$ cat src/rtl/uart_rx_fifo.sv
// Receive-side byte FIFO behind the 8N1 UART receiver: first-word fall-through
// storage that drops framing-error bytes and keeps overflow/error statistics.
module uart_rx_fifo #(
  parameter int unsigned DEPTH_LOG2 = 4
) (
  input  logic                  clk,
  input  logic                  reset,
  input  logic [7:0]            in_data,
  input  logic                  in_valid,
  input  logic                  in_error,
  output logic                  in_ready,
  output logic [7:0]            rd_data,
  output logic                  rd_valid,
  input  logic                  rd_en,
  input  logic                  clear,
  output logic [DEPTH_LOG2:0]   count,
  output logic                  overflow,
  output logic [7:0]            err_count
);

  localparam int unsigned DEPTH = 2 ** DEPTH_LOG2;
  localparam int unsigned PTR_W = DEPTH_LOG2 + 1;
  localparam int unsigned IDX_W = DEPTH_LOG2;

  logic [7:0]       mem [DEPTH];
  logic [PTR_W-1:0] wr_ptr;
  logic [PTR_W-1:0] rd_ptr;
  logic [IDX_W-1:0] wr_idx;
  logic [IDX_W-1:0] rd_idx;
  logic             empty;
  logic             full;
  logic             push;
  logic             pop;
  logic             err_seen;
  logic             drop_good;

  assign wr_idx = wr_ptr[IDX_W-1:0];
  assign rd_idx = rd_ptr[IDX_W-1:0];

  // Extra pointer MSB distinguishes full from empty when the indices match.
  assign empty = (wr_ptr == rd_ptr);
  assign full  = (wr_ptr[PTR_W-1] != rd_ptr[PTR_W-1]) && (wr_idx == rd_idx);

  // Handshake decisions look only at pre-edge state, so in_ready has no input path.
  assign push      = in_valid && !in_error && !full;
  assign pop       = rd_en && !empty;
  assign err_seen  = in_valid && in_error;
  assign drop_good = in_valid && !in_error && full;

  assign in_ready = !full;
  assign rd_valid = !empty;
  assign rd_data  = empty ? 8'h00 : mem[rd_idx];
  assign count    = wr_ptr - rd_ptr;

  // Storage array is intentionally not reset; pointers define validity.
  always_ff @(posedge clk) begin
    if (push && !clear) begin
      mem[wr_idx] <= in_data;
    end
  end

  always_ff @(posedge clk or posedge reset) begin
    if (reset) begin
      wr_ptr <= '0;
      rd_ptr <= '0;
    end else if (clear) begin
      wr_ptr <= '0;
      rd_ptr <= '0;
    end else begin
      if (push) wr_ptr <= wr_ptr + PTR_W'(1);
      if (pop)  rd_ptr <= rd_ptr + PTR_W'(1);
    end
  end

  // Diagnostics: sticky overflow and saturating framing-error counter.
  always_ff @(posedge clk or posedge reset) begin
    if (reset) begin
      overflow  <= 1'b0;
      err_count <= 8'h00;
    end else if (clear) begin
      overflow  <= 1'b0;
      err_count <= 8'h00;
    end else begin
      if (drop_good) overflow <= 1'b1;
      if (err_seen && (err_count != 8'hff)) err_count <= err_count + 8'd1;
    end
  end

endmodule

$ cat config.mk
export PLATFORM = ihp-sg13g2
export DESIGN_NAME = uart_rx_fifo
export DESIGN_NICKNAME = d
export VERILOG_FILES = /design/src/rtl/uart_rx_fifo.sv
export SDC_FILE = /design/constraint.sdc
export NUM_CORES = 1
export LEC_CHECK = 0
export CORE_ASPECT_RATIO = 0.9
export CORE_MARGIN = 22
export CORE_UTILIZATION = 25
export CTS_CLUSTER_DIAMETER = 60
export CTS_CLUSTER_SIZE = 8
export DETAILED_ROUTE_END_ITERATION = 10
export DONT_BUFFER_PORTS = 1
export HOLD_SLACK_MARGIN = 0.05
export SYNTH_ARGS = -nofsm -noshare
export SYNTH_HDL_FRONTEND = slang
export SYNTH_SLANG_ARGS = --single-unit
$ cat constraint.sdc
create_clock -name clk -period 1.83 [get_ports clk]
set_input_delay 0.549 -clock clk [delete_from_list [all_inputs] [get_ports clk]]
set_output_delay 0.549 -clock clk [all_outputs]
set_load 0.02 [all_outputs]
==> results.py, run 1 <==
metrics = {
    "timing": {
        "min_period_ns": 1.974,
        "max_freq_mhz": 506.5,
        "setup_viol": 11,
        "fin_skew_ns": 0.006625,
        "final_hold_viol_count": 0,
        "finalSetupTns_ns": -1.084,
        "rsz0062_at_grt": "true",
        "whs_ns": 0.2407,
        "post-route-period-util_pct": 107.9,
        "fin_ws_ns": -0.1444,
        "worst_slew_pin_slew_ns": 0.2812,
        "drv_fanout": 1,
        "relSlewSlack_pct": 88.79,
        "slew_viol_final": 0,
    },
    "worst_setup_path": {
        "start_kind": "register",
        "ff2ff_path_depth": 11,
        "r2r_start": "rd_ptr[0]",
        "crit_top_cell": "buf_8",
        "cp_slowest_cell": "dfrbpq_2",
        "required_ns": 1.28,
        "slowest_delay_ns": 0.19,
        "crit_type": "register to output port",
        "crit_path_max_fanout": 3,
        "r2r_end": "mem[2][7]",
        "crit_path_end_kind": "output port",
        "arrival_ns": 1.43,
        "path_cells": "buf_8, buf_8, nand2b_2, a221oi_1, nor3_1, nor2_1, xnor2_1, buf_2",
        "reg2reg_slack_ns": 0.10,
    },
    "placement": {
        "place_area_um2": 14180,
        "port_buffers": 0,
        "dp_hpwl_um": 17680,
        "gp_congestion": 0.4744,
    },
    "status": {
        "status": "finished, violations left",
        "violations": "max-fanout violations, negative setup slack",
    },
    "hold_path": {
        "hold_depth": 1,
        "whs_endpoint": "wr_ptr[2]",
        "min_path_type": "input port to register",
        "min_from": "clear",
    },
    "grt": {
        "antenna_found_initial": 0,
        "grt_max_degree": 23,
        "grt_pass1_wl_um": 38260,
        "grt_pass1_vias": 5059,
        "grt-ovfl-total": 0,
        "grtUsageTotal_pct": 4.581,
    },
    "finish": {
        "fin_area_um2": 16320,
        "drive_above_1_share_pct": 17.72,
        "fillers": 3323,
        "num-nets-final": 765,
        "antenna-diode-count": 0,
        "area_growth_syn_to_layout_pct": 23.11,
        "utilization_pct": 31.26,
    },
    "power_and_ir_drop": {
        "power_density_nw_per_um2": 561.9,
        "ir_worst_vdd_mv": 8.808,
        "p_comb_share_pct": 9.2,
        "internal_power_uw": 7631,
        "p_sw_share_pct": 16.78,
        "sequentialPowerShare_pct": 49.8,
        "clockPowerShare_pct": 41.0,
        "p_leak_uw": 2.359,
        "p_sw_uw": 1539,
    },
    "cts": {
        "cts-hold-fix-buffers": 0,
        "cts_tree": "built",
        "clock_latency_ns": 0.37,
        "htreeDepth": 5,
        "cts_buffer_depth": 3,
        "cts.sinks": 147,
        "numCtsBuffers": 49,
        "clkTransAtPathRegs_ns": 0.03,
        "cts_root_buf": "buf_8",
    },
    "logic_synthesis": {
        "ys_warn_count": 1,
        "syn_area_um2": 13260,
        "yosys-top-cells-area": "dfrbpq_1 (54%), mux2_1 (18%), mux4_1 (9.5%)",
        "synth_top_area_share_pct": 54.31,
        "ys_types": 31,
        "postSynthCellCount": 539,
        "yosysSeqAreaShare_pct": 54.31,
        "avgSynthCellArea_um2": 24.60,
        "synth_area_leader_cell": "dfrbpq_1",
        "synth_seq_cells": 147,
    },
    "route": {
        "wl_per_cell_um": 33.58,
        "drc": 0,
        "wirelength_um": 25590,
        "initialDrtViolationCount": 166,
        "firstDrtPassIters": 4,
        "vias_per_cell": 6.059,
        "ant_nets": 0,
        "via_count": 4617,
    },
    "die": {
        "num_rows": 57,
        "ios": 38,
        "die_h_um": 262.5,
        "die_area_um2": 75270,
        "start_util_pct": 25.39,
        "core_um2": 52230,
        "well_tap_count": 0,
        "die_w_um": 286.8,
    },
    "run": {
        "maxCapViolations": 0,
    },
}
-- logic make-up (layout without fill, tap and decap cells) --
| kind of cell | Yosys count | after routing | synth area share [%] |
|---|---|---|---|
| XOR/XNOR | 17 | 17 | 1.861 |
| AO/OA/AOI/OAI | 43 | 43 | 3.226 |
| buffers and inverters | 63 | 159 | 6.103 |
| multiplexers | 162 | 162 | 27.14 |
| flip-flops | 147 | 147 | 54.31 |
| AND/OR/NAND/NOR | 106 | 106 | 7.307 |
| other | 1 | 128 | 0.05474 |
-- cell usage after synthesis --
cell / n
a21o_1: 1
inv_4: 1
nand3b_1: 1
buf_4: 9
nor3_2: 7
buf_16: 1
xor2_1: 6
nor3_1: 14
mux4_1: 33
a22oi_1: 13
buf_1: 23
a221oi_1: 2
buf_8: 15
and2_1: 8
nor2_1: 24
nand4_1: 4
nor2b_1: 12
buf_2: 7
and4_1: 1
or2_1: 1
o21ai_1: 6
xnor2_1: 11
mux2_1: 129
dfrbpq_1: 147
tiehi: 1
nand3_1: 12
inv_1: 7
nor4_2: 1
nand2b_1: 5
a21oi_1: 21
nand2_1: 16
-- worst max-delay path by stage --
stage	depth (start not counted)	start	endpoint	slack (ns)
5_1_grt	8	rd_ptr[1]	count[4]	-0.25
6_report	8	rd_ptr[1]	count[4]	-0.14
3_5_place_dp	6	rd_ptr[2]	rd_data[2]	0.07
3_3_place_gp	6	rd_ptr[2]	rd_data[2]	0.09
4_1_cts	8	rd_ptr[1]	count[4]	-0.14
2_1_floorplan	6	rd_ptr[0]	rd_data[1]	0.09
-- final cells by class --
class	instances	area (µm²)	share of cell area, %
clock buffer	49	1504	9.214
multi-input combinational	328	5316	32.57
clock inverter	13	70.76	0.4335
inverter	8	61.69	0.3779
timing repair buffer	89	1232	7.547
tie	128	929.0	5.691
sequential	147	7210	44.17
-- layout by cell type, fill, tap and decap left out, types with 2 or more instances in the layout --
cell type,n
dfrbpq_1,142
mux4_1,33
a21oi_2,8
a22oi_1,13
nor3_1,14
xor2_1,6
buf_16,21
and2_1,6
dfrbpq_2,5
nand3_1,12
a21oi_1,13
nor2b_1,8
nand4_1,4
nor2_2,2
tiehi,128
buf_8,53
buf_4,3
nand2_1,16
nor3_2,7
xnor2_1,11
nor2b_2,4
buf_1,35
buf_2,26
o21ai_1,6
and2_2,2
a221oi_1,2
nand2b_1,4
mux2_1,129
inv_1,19
nor2_1,22
-- critical path, delay by kind of cell, from the launching register on --
kind / cells / cell delay (ns)
AO/OA/AOI/OAI: 1 / 0.19
XOR/XNOR: 1 / 0.11
buffers and inverters: 3 / 0.29
flip-flops: 1 / 0.19
AND/OR/NAND/NOR: 3 / 0.29
-- state kept, by name (all words and copies together) (netlist names) --
signal     flops
wr_ptr         5
overflow       1
rd_ptr         5
err_count      8
mem          128
-- power by group through the flow --
stage | logic (µW) | clock network [µW] | registers, µW
3_5_place_dp | 695 | 0 | 4600
5_1_grt | 905 | 3970 | 4570
3_3_place_gp | 690 | 0 | 4600
4_1_cts | 789 | 3800 | 4570
2_1_floorplan | 526 | 0 | 4580
6_report | 844 | 3760 | 4560
-- layer usage --
metal | part of all wire, % | wire (µm) | vias up | track usage, %
Metal1 | - | - | 2408 | -
Metal2 | 51 | 13040 | 2145 | 10.50
Metal3 | 47 | 12130 | 60 | 8.024
Metal4 | 1.5 | 394 | 4 | 0.02872
Metal5 | 0.074 | 19 | - | 0
-- repair_timing --
action | in CTS | in global routing
pin swaps | 17 | 12
endpoints found under the setup margin | 13 | 13
resized for setup | 45 | 13
setup buffers | 14 | 8
-- per-stage QoR --
step,total power [µW],setup slack [ns],cells
floorplan,5107,0.08676,666
global placement,5290,0.09310,679
detailed placement,5295,0.07442,679
CTS,9152,-0.1426,755
global route,9445,-0.2469,762
finish,9172,-0.1444,762
Note: power is estimated with default switching activity, not from simulation.
==> run 2: changes to the inputs <==
--- a/config.mk
+++ b/config.mk
@@ -5,7 +5,6 @@
 export SDC_FILE = /design/constraint.sdc
 export NUM_CORES = 1
 export LEC_CHECK = 0
-export CORE_ASPECT_RATIO = 0.9
 export CORE_MARGIN = 22
 export CORE_UTILIZATION = 25
 export CTS_CLUSTER_DIAMETER = 60
==> run 2 against run 1 <==
The flow still finishes with violations (max-fanout violations, negative setup slack); core utilization decreased by 0.15 points; register-to-register slack about the same; via count decreased by 1.2%; worst hold slack got worse by 0.0031 ns; wire length decreased by 5.1%; maximum frequency increased by 2.4%; final cell count increased by 0.26%; flip-flop and latch count unchanged; sequential power about the same; setup slack improved by 0.046 ns; sequential share of layout area increased by 0.30 points; cell area decreased by 0.62%; critical path type unchanged; critical endpoint is now rd_data[3]; largest cell class unchanged.
==> results.py, run 2 (synthesis results as in run 1) <==
metrics = {
    "status": {
        "status": "finished, violations left",
        "violations": "max-fanout violations, negative setup slack",
    },
    "die": {
        "core_um2": 52150,
        "start_util_pct": 25.43,
        "die_area_um2": 75240,
        "ios": 38,
        "die_h_um": 274.3,
        "die_w_um": 274.3,
        "well_tap_count": 0,
        "num_rows": 60,
    },
    "finish": {
        "fillers": 3303,
        "mostFrequentLayoutCells": "dfrbpq_1 (140), mux2_1 (129), tiehi (128), buf_8 (47), buf_1 (42)",
        "final_cells": 764,
        "utilization_pct": 31.11,
        "fin_area_um2": 16220,
        "area_growth_syn_to_layout_pct": 22.35,
        "num-nets-final": 767,
        "antenna-diode-count": 0,
        "largest_register_ffs": 128,
        "layout_commonest_cell": "dfrbpq_1",
        "largestRegisters": "mem: 128 flops, err_count: 8 flops",
        "max_flop_register": "mem",
        "drive_above_1_share_pct": 17.28,
    },
    "route": {
        "wl_per_cell_um": 31.79,
        "initialDrtViolationCount": 217,
        "via_count": 4560,
        "vias_per_cell": 5.969,
        "wirelength_um": 24290,
        "drc": 0,
        "firstDrtPassIters": 4,
        "ant_nets": 0,
    },
    "timing": {
        "post-route-period-util_pct": 105.4,
        "worst_slew_pin_slew_ns": 0.2767,
        "fin_ws_ns": -0.09876,
        "drv_fanout": 1,
        "max_freq_mhz": 518.5,
        "slew_viol_final": 0,
        "fin_skew_ns": 0.004124,
        "rsz0062_at_grt": "true",
        "finalSetupTns_ns": -0.8138,
        "relSlewSlack_pct": 88.97,
        "final_hold_viol_count": 0,
        "min_period_ns": 1.929,
        "setup_viol": 11,
    },
    "worst_setup_path": {
        "cp_slowest_cell": "mux4_1",
        "path_cells": "buf_8, buf_8, mux4_1, a22oi_1, a21oi_2, buf_4",
        "ff2ff_path_depth": 9,
        "startpoint": "rd_ptr[1]",
        "start_kind": "register",
        "crit_type": "register to output port",
        "crit_top_cell": "buf_8",
        "crit_path_end_kind": "output port",
        "crit_path_max_fanout": 7,
        "arrival_ns": 1.38,
        "required_ns": 1.28,
        "r2r_start": "wr_ptr[3]",
        "slowest_delay_ns": 0.22,
    },
    "power_and_ir_drop": {
        "clockPowerShare_pct": 40.9,
        "power_density_nw_per_um2": 562.2,
        "p_comb_share_pct": 9.0,
        "ir_worst_vdd_mv": 8.152,
        "p_sw_share_pct": 16.43,
        "p_sw_uw": 1498,
        "internal_power_uw": 7620,
        "p_leak_uw": 2.355,
        "sequentialPowerShare_pct": 50.1,
    },
    "grt": {
        "grt_max_degree": 23,
        "grt_pass1_vias": 4933,
        "grt-ovfl-total": 0,
        "grtUsageTotal_pct": 4.287,
        "antenna_found_initial": 0,
        "grt_pass1_wl_um": 36560,
    },
    "cts": {
        "numCtsBuffers": 49,
        "clkTransAtPathRegs_ns": 0.03,
        "htreeDepth": 5,
        "cts_tree": "built",
        "cts_buffer_depth": 3,
        "cts_root_buf": "buf_8",
        "clock_latency_ns": 0.37,
        "cts-hold-fix-buffers": 0,
        "cts.sinks": 147,
    },
    "hold_path": {
        "min_path_type": "input port to register",
        "min_from": "clear",
        "hold_depth": 1,
    },
    "placement": {
        "port_buffers": 0,
        "gp_congestion": 0.4912,
        "dp.cells": 688,
        "dp_hpwl_um": 17680,
        "place_area_um2": 14120,
    },
    "run": {
        "maxCapViolations": 0,
    },
}
==> run 2: changes by cell type in the layout (fill, tap and decap cells not counted), moves of 2 or more <==
cell / delta
buf_1: +7
buf_8: -6
buf_4: +4
buf_2: -2
dfrbpq_1: -2
dfrbpq_2: +2
==> run 2: final cells by class <==
type / instances / area [µm²] / share of cell area (%)
Sequential cell: 147 / 7214 / 44.47
Multi-Input combinational cell: 328 / 5318 / 32.78
Clock buffer: 49 / 1504 / 9.272
Timing Repair Buffer: 91 / 1136 / 7.001
Tie cell: 128 / 929.0 / 5.726
Clock inverter: 13 / 70.76 / 0.4362
Inverter: 8 / 50.80 / 0.3132
==> run 2: per-layer routing <==
metal   GRT usage [%]  wire length (µm)  vias up
Metal2          10.62             13110     2090
Metal4              0               407        2
Metal3          6.913             10770       61
Metal1              -                 -     2407
Metal5              0                 6        -
==> run 2: worst paths after layout <==
check | slack (ns) | end
max | -0.1 | rd_data[3]
min | 0.24 | wr_ptr[2]
max reg2reg | 0.11 | mem[13][4]
min reg2reg | 0.31 | mem[15][3]
max in group asynchronous | 1.13 | wr_ptr[0]
min in group asynchronous | 0.39 | rd_ptr[3]
==> run 2: per-stage QoR <==
| step | power, µW | worst slack (ns) | hold WS [ns] |
|---|---|---|---|
| after floorplan | 5107 | 0.08676 | 0.2985 |
| after global placement | 5258 | 0.06118 | 0.3078 |
| after detailed placement | 5264 | 0.02537 | 0.3097 |
| after CTS | 9105 | -0.1405 | 0.2401 |
| after global routing | 9362 | -0.1927 | 0.2353 |
| final | 9121 | -0.09876 | 0.2376 |
==> run 2: critical path: cells and delay by family, from the launching register on <==
family	cells	cell delay, ns
flip-flops	1	0.20
buffers and inverters	3	0.30
multiplexers	1	0.22
AO/OA/AOI/OAI	2	0.30
==> run 2: what timing repair did <==
action                                  4_1_cts  5_1_grt
gates cloned                                  0        0
endpoints found under the setup margin       13       13
pin swaps                                    11        8
setup buffers                                 8        6
resized for setup                            54       13
==> run 2: power groups by stage <==
stage	registers (µW)	clock network (µW)	logic [µW]
after floorplan	4580	0	526
after global placement	4600	0	660
after detailed placement	4600	0	664
after CTS	4570	3770	770
after global routing	4580	3910	877
final	4570	3730	821
